--- src/rtl/apb_slave_regfile.sv ---
// APB completer with a small bank of byte-strobed registers, a fixed number of
// wait states and an error response for illegal accesses.
module apb_slave_regfile #(
   parameter int                    ADDR_WIDTH  = 32,
   parameter int                    DATA_WIDTH  = 32,
   parameter int                    REG_NUM     = 16,
   parameter int                    WAIT_CYCLES = 2,
   parameter logic [ADDR_WIDTH-1:0] BASE_ADDR   = '0,
   parameter logic [DATA_WIDTH-1:0] ID_VALUE    = 32'hA5B0_0001,
   parameter bit                    PRIV_WRITE  = 1'b1
) (
   input  logic                    clk,
   input  logic                    rst,
   input  logic [ADDR_WIDTH-1:0]   paddr,
   input  logic                    psel,
   input  logic                    penable,
   input  logic                    pwrite,
   input  logic [DATA_WIDTH-1:0]   pwdata,
   input  logic [DATA_WIDTH/8-1:0] pstrb,
   input  logic [2:0]              pprot,
   output logic [DATA_WIDTH-1:0]   prdata,
   output logic                    pready,
   output logic                    pslverr
);

   localparam int                    BYTES      = DATA_WIDTH / 8;
   localparam int                    LSB        = $clog2(BYTES);
   localparam int                    IDX_W      = $clog2(REG_NUM);
   localparam logic [ADDR_WIDTH-1:0] ALIGN_MASK = ADDR_WIDTH'(BYTES - 1);
   localparam logic [ADDR_WIDTH-1:0] REG_LIMIT  = ADDR_WIDTH'(REG_NUM);
   localparam logic [3:0]            WAIT_LOAD  = 4'(WAIT_CYCLES);
   localparam bit                    NO_WAIT    = (WAIT_CYCLES == 0);

   typedef enum logic {
      S_IDLE,
      S_ACCESS
   } state_t;

   state_t                r_state;
   state_t                w_state_nxt;

   logic [DATA_WIDTH-1:0] r_regs [REG_NUM];

   logic [IDX_W-1:0]      r_idx;
   logic                  r_write;
   logic [DATA_WIDTH-1:0] r_wdata;
   logic [BYTES-1:0]      r_strb;
   logic                  r_err;

   logic [3:0]            r_cnt;
   logic                  r_pready;
   logic                  r_pslverr;
   logic [DATA_WIDTH-1:0] r_prdata;

   logic [ADDR_WIDTH-1:0] w_off;
   logic [ADDR_WIDTH-1:0] w_word;
   logic [IDX_W-1:0]      w_idx;
   logic                  w_range_err;
   logic                  w_wr_err;
   logic                  w_err;
   logic                  w_setup;
   logic                  w_abort;
   logic                  w_done;
   logic                  w_tick;
   logic                  w_commit;
   logic                  w_unused_prot;

   // Register 0 is the fixed ID; the array slot behind it is never written.
   function automatic logic [DATA_WIDTH-1:0] f_read(input logic [IDX_W-1:0] idx);
      if (idx == '0) begin
         return ID_VALUE;
      end
      return r_regs[idx];
   endfunction

   function automatic logic [DATA_WIDTH-1:0] f_merge(
      input logic [DATA_WIDTH-1:0] old_val,
      input logic [DATA_WIDTH-1:0] new_val,
      input logic [BYTES-1:0]      strb
   );
      logic [DATA_WIDTH-1:0] res;
      res = old_val;
      for (int i = 0; i < BYTES; i++) begin
         if (strb[i]) begin
            res[8*i +: 8] = new_val[8*i +: 8];
         end
      end
      return res;
   endfunction

   assign w_off         = paddr - BASE_ADDR;
   assign w_word        = w_off >> LSB;
   assign w_idx         = w_word[IDX_W-1:0];
   assign w_range_err   = (paddr < BASE_ADDR) || (w_word >= REG_LIMIT) ||
                          (|(paddr & ALIGN_MASK));
   assign w_wr_err      = pwrite && ((w_idx == '0) || (PRIV_WRITE && !pprot[0]));
   assign w_err         = w_range_err || w_wr_err;
   assign w_unused_prot = &{1'b0, pprot[2:1]};

   always_ff @(posedge clk or posedge rst) begin
      if (rst) begin
         r_state <= S_IDLE;
      end else begin
         r_state <= w_state_nxt;
      end
   end

   // Abort takes priority over completion and wait-state counting.
   always_comb begin
      w_state_nxt = r_state;
      w_setup     = 1'b0;
      w_abort     = 1'b0;
      w_done      = 1'b0;
      w_tick      = 1'b0;
      case (r_state)
         S_IDLE: begin
            if (psel && !penable) begin
               w_setup     = 1'b1;
               w_state_nxt = S_ACCESS;
            end
         end
         S_ACCESS: begin
            if (!psel) begin
               w_abort     = 1'b1;
               w_state_nxt = S_IDLE;
            end else if (penable && r_pready) begin
               w_done      = 1'b1;
               w_state_nxt = S_IDLE;
            end else if (r_cnt != 4'd0) begin
               w_tick      = 1'b1;
            end
         end
         default: begin
            w_state_nxt = S_IDLE;
         end
      endcase
   end

   assign w_commit = w_done && r_write && !r_err;

   always_ff @(posedge clk) begin
      if (w_setup) begin
         r_idx   <= w_idx;
         r_write <= pwrite;
         r_wdata <= pwdata;
         r_strb  <= pstrb;
         r_err   <= w_err;
      end
   end

   // prdata is loaded at setup and refreshed when pready rises, so a read
   // returns the register contents as they stand at completion.
   always_ff @(posedge clk or posedge rst) begin
      if (rst) begin
         r_cnt     <= 4'd0;
         r_pready  <= 1'b0;
         r_pslverr <= 1'b0;
         r_prdata  <= '0;
      end else if (w_setup) begin
         r_cnt     <= WAIT_LOAD;
         r_pready  <= NO_WAIT;
         r_pslverr <= NO_WAIT ? w_err : 1'b0;
         r_prdata  <= (!pwrite && !w_err) ? f_read(w_idx) : '0;
      end else if (w_abort || w_done) begin
         r_cnt     <= 4'd0;
         r_pready  <= 1'b0;
         r_pslverr <= 1'b0;
         r_prdata  <= '0;
      end else if (w_tick) begin
         r_cnt <= r_cnt - 4'd1;
         if (r_cnt == 4'd1) begin
            r_pready  <= 1'b1;
            r_pslverr <= r_err;
            r_prdata  <= (!r_write && !r_err) ? f_read(r_idx) : '0;
         end
      end
   end

   always_ff @(posedge clk or posedge rst) begin
      if (rst) begin
         for (int i = 0; i < REG_NUM; i++) begin
            r_regs[i] <= '0;
         end
      end else if (w_commit) begin
         r_regs[r_idx] <= f_merge(r_regs[r_idx], r_wdata, r_strb);
      end
   end

   assign prdata  = r_prdata;
   assign pready  = r_pready;
   assign pslverr = r_pslverr;

endmodule

--- config.mk ---
export PLATFORM = ihp-sg13g2
export DESIGN_NAME = apb_slave_regfile
export DESIGN_NICKNAME = d
export VERILOG_FILES = /design/src/rtl/apb_slave_regfile.sv
export SDC_FILE = /design/constraint.sdc
export NUM_CORES = 1
export LEC_CHECK = 0
export BUFFER_PORTS_ARGS = -buffer_cell sg13g2_buf_2
export CORE_ASPECT_RATIO = 0.7
export CORE_MARGIN = 24
export CORE_UTILIZATION = 50
export DETAILED_ROUTE_END_ITERATION = 12
export GPL_TIMING_DRIVEN = 0
export PLACE_DENSITY = 0.68
export SLEW_MARGIN = 25
export SYNTH_ARGS = -nofsm -noshare
export SYNTH_HDL_FRONTEND = slang
export SYNTH_SLANG_ARGS = --single-unit
--- constraint.sdc ---
create_clock -name clk -period 14.2 [get_ports clk]
set_input_delay 1.42 -clock clk [delete_from_list [all_inputs] [get_ports clk]]
set_output_delay 1.42 -clock clk [all_outputs]
set_load 0.01 [all_outputs]
# Word level (Yosys, flattened, before mapping)
# Cells that the tools add are included.
dict set report classes {
  addsub 1
  n_mul 0
  n_div 0
  magnitude_cmp 4
  n_eq_ne 1
  shift 0
  n_mux 59
  n_bitwise 3
  reduce_logical 25
}
# op count
set op_table {}
lappend op_table {{bitwise mux 512 bit} 1}
lappend op_table {{2-to-1 mux 32 bit} 15}
lappend op_table {{binary-select mux 32 bit (select 4 bit)} 2}
lappend op_table {{demux 32 bit (select 4 bit)} 1}
lappend op_table {{2-to-1 mux 8 bit} 8}
lappend op_table {{greater-or-equal comparator 30 x 5 -> 1 bit (second input constant)} 1}
lappend op_table {{2-to-1 mux 1 bit} 28}
lappend op_table {{2-to-1 mux 4 bit} 3}
lappend op_table {{greater-or-equal comparator 5 bit (second input constant)} 2}
lappend op_table {{NOT 4 -> 5 bit} 2}
lappend op_table {{logical AND 1 bit} 8}
lappend op_table {{logical NOT 4 bit} 2}
lappend op_table {{logical NOT 1 bit} 6}
lappend op_table {{nonzero test 3 bit} 2}
lappend op_table {{< comparator 5 x 1 -> 1 bit (second input constant)} 1}
lappend op_table {{== test 4 x 1 -> 1 bit (second input constant)} 1}
lappend op_table {{logical OR 1 bit} 4}
lappend op_table {{nonzero test 4 bit} 1}
lappend op_table {{subtractor 4 x 1 -> 4 bit (second input constant)} 1}
lappend op_table {{case mux 1 bit (2 select lines)} 1}
lappend op_table {{AND reduction 2 bit} 1}
lappend op_table {{OR reduction 2 bit} 1}
lappend op_table {{NOT 1 bit} 1}
dict set report totals {
  ff_bits 593
  latchBits 0
  mem_bits_rw 0
  romBits 0
  inputBits 76
  out_inout_bits 34
  elab_cells 119
  memories 0
}

# Depth between registers and ports, before layout
# Gate-level depths: netlist (run 1).
dict set report depth {
  word_depth 14
  depth_mapped 11
  mapped_depth_nobuf 5
}

# Worst setup path after synthesis (run 1)
# No wires, ideal clock.
dict set report synth_path {
  path_type {in2reg}
  start {in paddr[2]}
  end {reg r_prdata[14], in the netlist prdata[14]}
  setup_ns 0.125
  t_arrival_ns 2.384
  required_time_ns 14.075
  setup_slack_ns 11.692
  cell_stages 6
  n_path_buf 3
  cell_sequence {buf_4 buf_4 buf_2 mux4_1 a221oi_1 o21ai_1}
}
dict set report synth_between {
  elab_chain_len 8
  elab_cells_between_ends 17
  classes_between {order compare (1); mux (8); bitwise (1); reduce/logical (7)}
}
# item line
set synth_rtl {}
lappend synth_rtl {{start, declared} 14} ;# input logic [ADDR_WIDTH-1:0] paddr,
lappend synth_rtl {{branches (longest 6 deep; another with greater-or-equal comparator 30 x 5 -> 1 bit)} --}
lappend synth_rtl {{2-to-1 mux 32 bit (*)} 163} ;# r_prdata <= (!pwrite && !w_err) ? f_read(w_idx) : '0;
lappend synth_rtl {{2-to-1 mux 32 bit (*)} 159} ;# end else if (w_setup) begin
lappend synth_rtl {{end signal, assigned} 163}
lappend synth_rtl {{end signal, assigned} 174} ;# r_prdata <= (!r_write && !r_err) ? f_read(r_idx) : '0;
lappend synth_rtl {{end, declared} 53} ;# logic [DATA_WIDTH-1:0] r_prdata;
# Mark *: on every way between the ends. The select of a mux whose other input is x is not followed.
# A chain may end at the register's enable or synchronous reset.

# Final worst setup path (run 1)
dict set report layout_path {
  start {in paddr[4]}
  end {reg r_prdata[20], in the netlist prdata[20]}
}
# Same word-level chain as after synthesis.

==> impl_metrics.py, run 1 <==
metrics = {
    "floorplan": {
        "core-area_mm2": 0.117,
        "fp.dieArea_mm2": 0.156,
        "n_tap_cell": 0,
        "row_count": 75,
        "fp.dieH_um": 337,
        "start_util": 0.511,
        "die_w_um": 461,
        "io_pins": 110,
    },
    "detailed_routing": {
        "drtAntennaViolNets": 0,
        "dr.pass1.iters": 5,
        "vias": 28700,
        "routedWlPerCell_um": 58.3,
        "wl_metal4_mm": 16.5,
        "metal3_length_mm": 101,
        "drt_wl_total_mm": 202,
        "drc": 0,
        "first_iter_violations": 3160,
        "wl_metal2_mm": 77.1,
        "viasPerCell": 8.28,
    },
    "finish": {
        "final_cell_area_mm2": 0.0680,
        "stdcell_count": 3469,
        "num-nets-final": 3540,
        "syn_to_final_growth_pct": 13.7,
        "layout.cells.most_common": "dfrbpq_1",
        "fillers": 5779,
        "drive_gt1_frac": 0.160,
        "regArea_mm2": 0.0291,
        "diodes": 0,
        "final_cell_mix": "dfrbpq_1, nor2_1, a21oi_1",
        "final_util": 0.581,
        "multi_input_area_mm2": 0.0256,
    },
    "yosys": {
        "yosysUniqueCellTypes": 38,
        "seq_area_frac_synth": 0.486,
        "synthXorXnorAreaFrac": 0,
        "synth_compound_area_frac": 0.113,
        "synth_comb_area_leader": "multiplexers",
        "ys_ff_latch": 593,
        "syn_area_per_cell_um2": 20.8,
        "synthDominantCellAreaShare": 0.486,
        "synth.area.top_cells": "dfrbpq_1, mux4_1, a21oi_1",
        "yosysTopAreaCell": "dfrbpq_1",
        "synthMuxAreaShare": 0.201,
        "ys_warn_count": 1,
        "syn_area_mm2": 0.0598,
        "synth-simple-area-share": 0.114,
        "syn_inst": 2877,
    },
    "clock_network": {
        "cts_sinks": 593,
        "clkLatencyLatePin_ns": 0.34,
        "cts_tree": "done",
        "numCtsBuffers": 92,
        "cts_root_buffer": "buf_16",
        "cts_htree_levels": 4,
        "cts.reportedPaths.clkPinSlew_ns": 0.02,
        "clock_path_buffers": 3,
        "postCtsSetupBuffers": 0,
        "post_cts_resized": 0,
        "cts_hold_buf": 0,
    },
    "sta": {
        "finClkSkew_ns": 0.0127,
        "worst_slack_ns": 10.26,
        "tns_ns": 0,
        "fmax_mhz": 254,
        "setup_viol": 0,
        "timing.hold.ws_ns": 0.298,
        "period_needed_ns": 3.94,
        "fanout_violations": 1,
        "finalCritPeriodShare": 0.278,
        "relSlewSlack": 0.711,
        "hold_violations": 0,
        "maxSlewViolCount": 0,
        "rsz0062_at_grt": "no",
        "tightest_slew_ns": 0.724,
    },
    "critical_path": {
        "crit_type": "input port to register",
        "critPathCaptureType": "register",
        "cp_data_arrival_time_ns": 4.15,
        "cp_data_required_time_ns": 14.41,
        "reg2reg_depth": 15,
        "worstPathMaxFanout": 8,
        "r2r_slack_ns": 10.56,
        "start_kind": "input port",
    },
    "power_and_ir_drop": {
        "power.total_mw": 4.62,
        "ir_drop_mv": 0.991,
        "p_per_area_mw_per_mm2": 67.9,
        "leakagePower_nw": 3580,
    },
    "placement": {
        "place_ws_ns": 9.96,
        "placed_cells": 3370,
        "port_buffers": 103,
        "post_dp_cell_area_mm2": 0.0635,
        "gp_congestion": 0.550,
        "dp_hpwl_mm": 156,
    },
    "run_status": {
        "violations": "max-fanout violations",
        "outcome": "finished, violations left",
    },
    "grt": {
        "grt_overflow": 0,
        "antenna_found_initial": 0,
        "grt_max_degree": 17,
        "grt_pass1_wl_mm": 274,
        "grt_pass1_vias": 27900,
        "grtUsageTotal": 0.164,
    },
    "flow_run": {
        "maxCapViolCount": 0,
    },
    "worst_hold_path": {
        "holdCritPathClass": "register to register",
        "holdPathStages": 2,
    },
}
## critical path, stage by stage
cell	delay (ns)
buf_4	0.09
buf_4	0.13
buf_1	0.50
buf_4	0.29
buf_1	0.47
buf_4	0.28
buf_1	0.39
o21ai_1	0.13
a221oi_1	0.22
o21ai_1	0.13
nand3_1	0.07
## state kept, by name (all words and copies together) (netlist names), 4 cells and up
signal / count
r_idx: 4
r_strb: 4
r_wdata: 32
r_regs: 512
prdata: 32
r_cnt: 4
## routing by layer
metal,vias up,GRT usage,part of all wire
Metal5,-,0.0179,0.038
Metal3,2118,0.299,0.50
Metal4,329,0.0188,0.082
Metal2,14100,0.320,0.38
Metal1,12200,-,-
## synthesized netlist by cell type
cell type / n
a21oi_1: 496
a21oi_2: 31
a221oi_1: 57
a22oi_1: 8
and2_1: 12
and3_1: 26
and3_2: 3
and4_1: 3
buf_1: 31
buf_16: 9
buf_2: 123
buf_4: 87
buf_8: 82
dfrbpq_1: 593
inv_1: 28
inv_2: 1
inv_4: 1
mux2_1: 148
mux4_1: 245
nand2_1: 39
nand2_2: 1
nand2b_1: 39
nand3_1: 15
nand3b_1: 7
nand4_1: 12
nor2_1: 585
nor2_2: 6
nor2b_1: 27
nor2b_2: 4
nor3_1: 5
nor3_2: 3
nor4_1: 12
nor4_2: 3
o21ai_1: 100
or2_1: 20
or3_1: 1
or4_1: 13
tiehi: 1
## report_power, final
group / total, mW / switching (mW) / internal [mW]
Sequential: 2.31 / 0.0143 / 2.29
Combinational: 0.762 / 0.361 / 0.401
Clock: 1.55 / 0.542 / 1.00
## logic make-up after synthesis
| family | Yosys count |
|---|---|
| flops | 593 |
| simple gates | 836 |
| compound gates | 692 |
| other cells | 1 |
| buf+inv | 362 |
| mux | 393 |
## area by class of cell
type                            instances  area share
Sequential cell                       593       0.427
Multi-Input combinational cell       1921       0.376
Buffer                                332      0.0728
Clock buffer                           98      0.0654
Timing Repair Buffer                  452      0.0510
Tie cell                               42     0.00448
Inverter                               30     0.00251
Clock inverter                          1   0.0000801
## path summary, 6_finish.rpt
| path | start | endpoint |
|---|---|---|
| max | paddr[4] | prdata[20] |
| min | prdata[20] | prdata[20] |
| max reg2reg | r_idx[1] | r_regs[276] |
| min reg2reg | prdata[20] | prdata[20] |
| max in group asynchronous | rst | r_regs[307] |
| min in group asynchronous | rst | r_regs[448] |
Power figures use the tool's default switching activity.
==> inputs of run 2 (changes only) <==
--- a/config.mk
+++ b/config.mk
@@ -11,7 +11,7 @@
 export CORE_UTILIZATION = 50
 export DETAILED_ROUTE_END_ITERATION = 12
 export GPL_TIMING_DRIVEN = 0
-export PLACE_DENSITY = 0.68
+export PLACE_DENSITY = 0.71
 export SLEW_MARGIN = 25
 export SYNTH_ARGS = -nofsm -noshare
 export SYNTH_HDL_FRONTEND = slang
==> constraint.sdc (replaced) <==
create_clock -name clk -period 3.2 [get_ports clk]
set_input_delay 0.32 -clock clk [delete_from_list [all_inputs] [get_ports clk]]
set_output_delay 0.32 -clock clk [all_outputs]
set_load 0.01 [all_outputs]
==> run 2 against run 1 <==
The flow still finishes with violations (max-fanout violations). Sequential share of layout area is essentially flat. Combinational power grew to 4.4 times the previous value. Sequential cell count is the same. Count of clock-buffer cells in the layout is the same. Global-route usage shrank 0.28 points. Power grew to 4.4 times the previous value. Worst hold slack lost 0.15 ns. First-iteration DRC count shrank 5.0%. Critical endpoint is now r_regs[14]. Largest cell class unchanged. Largest power group unchanged. Highest routed layer unchanged.
==> impl_metrics.py, run 2 (same netlist as run 1, synthesis figures left out) <==
metrics = {
    "clock_network": {
        "cts_tree": "done",
        "clock_path_buffers": 3,
        "cts_sinks": 593,
        "cts_root_buffer": "buf_16",
        "cts_htree_levels": 4,
        "cts.reportedPaths.clkPinSlew_ns": 0.03,
        "numCtsBuffers": 92,
        "clkLatencyLatePin_ns": 0.34,
    },
    "sta": {
        "finalCritPeriodShare": 0.991,
        "finClkSkew_ns": 0.00987,
        "tns_ns": 0,
        "fmax_mhz": 315,
        "maxSlewViolCount": 0,
        "relSlewSlack": 0.705,
        "hold_violations": 0,
        "period_needed_ns": 3.17,
        "setup_viol": 0,
        "fanout_violations": 2,
        "rsz0062_at_grt": "no",
        "tightest_slew_ns": 0.740,
    },
    "finish": {
        "multi_input_area_mm2": 0.0256,
        "regArea_mm2": 0.0291,
        "final_cell_area_mm2": 0.0680,
        "num-nets-final": 3540,
        "syn_to_final_growth_pct": 13.8,
        "stdcell_count": 3470,
        "drive_gt1_frac": 0.161,
        "largest_reg_flops": 512,
        "layout.cells.most_common": "dfrbpq_1",
        "final_util": 0.581,
        "fillers": 5711,
        "top_register": "r_regs",
        "final_cell_mix": "dfrbpq_1, nor2_1, a21oi_1",
    },
    "grt": {
        "antenna_found_initial": 0,
        "grt_max_degree": 17,
        "grtUsageTotal": 0.161,
        "grt_overflow": 0,
        "grt_pass1_wl_mm": 270,
        "grt_pass1_vias": 27700,
    },
    "critical_path": {
        "critPathCaptureType": "register",
        "crit_type": "register to register",
        "slowest_delay_ns": 0.29,
        "critical_path_buf_inv_count": 12,
        "slowest_stage": "nand2_2",
        "crit_chain": "buf_8 -> buf_16 -> buf_16 -> buf_2 -> buf_8 -> buf_2 -> buf_8 -> buf_1 -> nand2_2 -> nor2_1 -> buf_4 -> buf_1 -> buf_8 -> buf_1 -> nor2_1 -> a21oi_1",
        "cp_data_arrival_time_ns": 3.36,
        "critPathTopFamily": "buffers and inverters",
        "worstPathMaxFanout": 8,
        "start_kind": "register",
        "cpMostUsedCell": "buf_8",
        "cp_data_required_time_ns": 3.39,
    },
    "detailed_routing": {
        "drt_wl_total_mm": 200,
        "viasPerCell": 8.23,
        "dr.pass1.iters": 5,
        "wl_metal4_mm": 18.8,
        "first_iter_violations": 3002,
        "metal3_length_mm": 96.9,
        "wl_metal2_mm": 74.9,
        "vias": 28600,
        "top_layer": "Metal5",
        "drtAntennaViolNets": 0,
        "drc": 0,
        "routedWlPerCell_um": 57.5,
    },
    "run_status": {
        "violations": "max-fanout violations",
        "outcome": "finished, violations left",
    },
    "power_and_ir_drop": {
        "ir_drop_mv": 11.6,
        "p_per_area_mw_per_mm2": 300,
        "leakagePower_nw": 3590,
        "power.total_mw": 20.4,
    },
    "floorplan": {
        "die_w_um": 461,
        "row_count": 75,
        "fp.dieArea_mm2": 0.156,
        "fp.dieH_um": 337,
        "start_util": 0.511,
        "core-area_mm2": 0.117,
        "io_pins": 110,
        "n_tap_cell": 0,
    },
    "placement": {
        "gp_congestion": 0.566,
        "port_buffers": 103,
        "placed_cells": 3370,
        "dp_hpwl_mm": 155,
        "post_dp_cell_area_mm2": 0.0635,
    },
    "flow_run": {
        "maxCapViolCount": 0,
    },
    "worst_hold_path": {
        "holdCritPathClass": "input port to register",
    },
}
run 2: timing repair:
action | 4_1_cts | 5_1_grt
gates cloned | 0 | 0
resized for setup | 2 | 2
hold buffers | 0 | 0
setup buffers | 0 | 0
pin swaps | 0 | 0
endpoints found under the setup margin | 61 | 7
run 2: metrics by stage:
stage,setup WS [ns],hold WS (ns)
after detailed placement,-0.225,0.295
final,0.0298,0.152
after CTS,0.151,0.0941
after floorplan,0.313,0.277
after global placement,-0.900,0.292
after global routing,0.0116,0.105
run 2: final timing paths:
| kind | cells after the start | from | to | slack (ns) |
|---|---|---|---|---|
| min in group asynchronous | 4 | rst | r_regs[412] | 0.63 |
| worst max-delay path | 16 | r_idx[1] | r_regs[14] | 0.03 |
| worst max register to register | 16 | r_idx[1] | r_regs[14] | 0.03 |
| max in group asynchronous | 7 | rst | r_regs[97] | 1.65 |
| worst min-delay path | 3 | pstrb[3] | r_strb[3] | 0.15 |
| worst min register to register | 2 | pslverr | pslverr | 0.30 |
run 2: area by class of cell:
class,instances,share of cell area
sequential,593,0.427
multi-input combinational,1921,0.376
buffer,332,0.0727
clock buffer,98,0.0654
timing repair buffer,452,0.0511
tie,42,0.00448
inverter,30,0.00259
clock inverter,1,0.0000800
antenna,1,0.0000800
run 2: report_power, final:
group	switching (mW)	internal, mW
clock	2.36	4.45
sequential	0.0635	10.2
combinational	1.58	1.78
total	4.00	16.4
run 2: per-layer routing:
layer | up-vias | GRT usage
Metal2 | 13800 | 0.315
Metal4 | 355 | 0.0225
Metal5 | - | 0.0215
Metal3 | 2216 | 0.286
Metal1 | 12200 | -
run 2: tightest hold or removal path, cell delays in order:
cell	delay, ns
buf_2	0.06
nand2_1	0.04
o21ai_1	0.04
==> inputs of run 3 (changes only) <==
--- a/config.mk
+++ b/config.mk
@@ -11,7 +11,7 @@
 export CORE_UTILIZATION = 50
 export DETAILED_ROUTE_END_ITERATION = 12
 export GPL_TIMING_DRIVEN = 0
-export PLACE_DENSITY = 0.71
+export PLACE_DENSITY = 0.72
 export SLEW_MARGIN = 25
 export SYNTH_ARGS = -nofsm -noshare
 export SYNTH_HDL_FRONTEND = slang
==> constraint.sdc (replaced) <==
create_clock -name clk -period 2.7 [get_ports clk]
set_input_delay 0.81 -clock clk [delete_from_list [all_inputs] [get_ports clk]]
set_output_delay 0.81 -clock clk [all_outputs]
set_load 0.01 [all_outputs]
==> run 3 against run 2 <==
Sequential cell count unchanged. Clock power up 19%. Via count up 1.6%. Highest routed layer unchanged. Die area unchanged. The run ends with max-fanout violations, negative setup slack unresolved. Clock skew up 0.026 ns. Sequential share of layout area down 0.071 points. Combinational power up 18%. Largest power group unchanged.
==> impl_metrics.py, run 3 (same netlist as run 1, synthesis figures left out) <==
metrics = {
    "run_status": {
        "outcome": "finished, violations left",
        "violations": "max-fanout violations, negative setup slack",
    },
    "critical_path": {
        "start_kind": "input port",
        "worstPathMaxFanout": 8,
        "cp_data_required_time_ns": 2.91,
        "critPathCaptureType": "register",
        "crit_type": "input port to register",
        "r2r_end": "r_regs[398]",
        "r2r_slack_ns": 0.03,
        "cp_data_arrival_time_ns": 3.00,
        "reg2reg_depth": 16,
        "reg2reg_from": "r_idx[1]",
    },
    "worst_hold_path": {
        "hold_start": "pslverr",
        "holdPathStages": 2,
        "holdCritPathClass": "register to register",
        "min_to": "pslverr",
    },
    "finish": {
        "stdcell_count": 3474,
        "multi_input_area_mm2": 0.0256,
        "diodes": 0,
        "top_register": "r_regs",
        "fillers": 5719,
        "syn_to_final_growth_pct": 14.0,
        "final_cell_mix": "dfrbpq_1, nor2_1, a21oi_1",
        "layout.cells.most_common": "dfrbpq_1",
        "num-nets-final": 3545,
        "drive_gt1_frac": 0.172,
        "largest_reg_flops": 512,
        "regArea_mm2": 0.0291,
        "final_cell_area_mm2": 0.0681,
    },
    "sta": {
        "hold_violations": 0,
        "finalCritPeriodShare": 1.03,
        "timing.hold.ws_ns": 0.301,
        "maxSlewViolCount": 0,
        "setup_viol": 7,
        "worst_slack_ns": -0.0843,
        "fanout_violations": 1,
        "relSlewSlack": 0.730,
        "finClkSkew_ns": 0.0354,
        "fmax_mhz": 359,
        "period_needed_ns": 2.78,
        "tightest_slew_ns": 0.676,
    },
    "grt": {
        "grt_pass1_vias": 28300,
        "grt_pass1_wl_mm": 272,
        "grt_overflow": 0,
        "grtUsageTotal": 0.162,
        "antenna_found_initial": 0,
        "grt_max_degree": 17,
    },
    "detailed_routing": {
        "viasPerCell": 8.36,
        "routedWlPerCell_um": 57.9,
        "drt_wl_total_mm": 201,
        "drtAntennaViolNets": 0,
        "vias": 29000,
        "drc": 0,
        "first_iter_violations": 2966,
        "dr.pass1.iters": 5,
    },
    "clock_network": {
        "cts_tree": "done",
        "cts_sinks": 593,
        "cts_hold_buf": 0,
        "clkLatencyLatePin_ns": 0.35,
        "cts_root_buffer": "buf_16",
        "cts_htree_levels": 4,
        "numCtsBuffers": 92,
        "clock_path_buffers": 3,
        "cts.reportedPaths.clkPinSlew_ns": 0.02,
    },
    "power_and_ir_drop": {
        "ir_drop_mv": 5.40,
        "p_seq_frac": 0.501,
        "p_clk_frac": 0.335,
        "p_sw_mw": 4.79,
        "power_frac_comb": 0.164,
        "intPower_mw": 19.4,
        "leakagePower_nw": 3580,
        "swShare": 0.198,
        "p_per_area_mw_per_mm2": 356,
    },
    "floorplan": {
        "row_count": 75,
        "die_w_um": 461,
        "fp.dieH_um": 337,
        "fp.dieArea_mm2": 0.156,
        "n_tap_cell": 0,
        "io_pins": 110,
        "core-area_mm2": 0.117,
        "start_util": 0.511,
    },
    "placement": {
        "placed_cells": 3373,
        "gp_congestion": 0.562,
        "dp_hpwl_mm": 156,
        "post_dp_cell_area_mm2": 0.0636,
        "port_buffers": 103,
    },
    "flow_run": {
        "maxCapViolCount": 0,
    },
}
-- run 3: cell types whose count changed in the layout (fill, tap and decap cells not counted), sizes merged --
cell	before	now
antennanp	1	0
buf	882	887
-- run 3: how the worst max path moves through the flow --
| stage | endpoint | from |
|---|---|---|
| 6_report | prdata[18] | paddr[2] |
| 2_1_floorplan | prdata[0] | rst |
| 3_5_place_dp | prdata[21] | paddr[4] |
| 4_1_cts | r_regs[256] | r_idx[1] |
| 5_1_grt | r_regs[405] | r_idx[1] |
| 3_3_place_gp | prdata[16] | rst |
-- run 3: repair_timing --
item / 4_1_cts / 5_1_grt
setup endpoints to repair: 409 / 142
gates resized for setup: 24 / 19
setup buffers: 0 / 2
pin swaps: 0 / 0
gates cloned: 0 / 0
-- run 3: per-layer routing --
layer   vias to the layer above  wire (µm)  global-route usage
Metal1                    12200          -                   -
Metal2                    14000      75900               0.315
Metal3                     2435      96400               0.287
Metal4                      398      18500              0.0239
Metal5                        -      10300              0.0245
-- run 3: power by group through the flow --
stage                     clock network [mW]  logic [mW]  registers [mW]
after floorplan                            0        2.71            12.2
final                                   8.11        3.98            12.1
after CTS                               8.00        3.86            12.1
after detailed placement                   0        3.85            12.2
after global placement                     0        3.52            12.3
after global routing                    8.32        4.01            12.1
-- run 3: area by class of cell --
cell class	instances	share of cell area
flip-flops and latches	593	0.426
clock buffers	98	0.0653
inverters	30	0.00269
plain buffers	332	0.0726
tie cells	42	0.00447
repair buffers	457	0.0526
clock inverters	1	0.0000799
multi-input cells	1921	0.376
-- run 3: metrics by stage --
stage	power (mW)	TNS (ns)	utilization	setup WS, ns
2_1_floorplan	14.9	0	-	0.475
3_3_place_gp	15.8	-134.58	0.521	-0.640
3_5_place_dp	16.1	-116.03	0.543	-0.884
4_1_cts	24.0	0	0.582	0.0151
5_1_grt	24.5	-0.00481	0.582	-0.00481
6_report	24.2	-0.222	0.582	-0.0843
-- run 3: worst max-delay path, cell delays in order --
cell and delay [ns]:
buf_4 0.08, buf_1 0.17, buf_4 0.18, buf_1 0.41, buf_2 0.33, buf_2 0.34
mux4_1 0.34, a221oi_1 0.22, o21ai_1 0.11
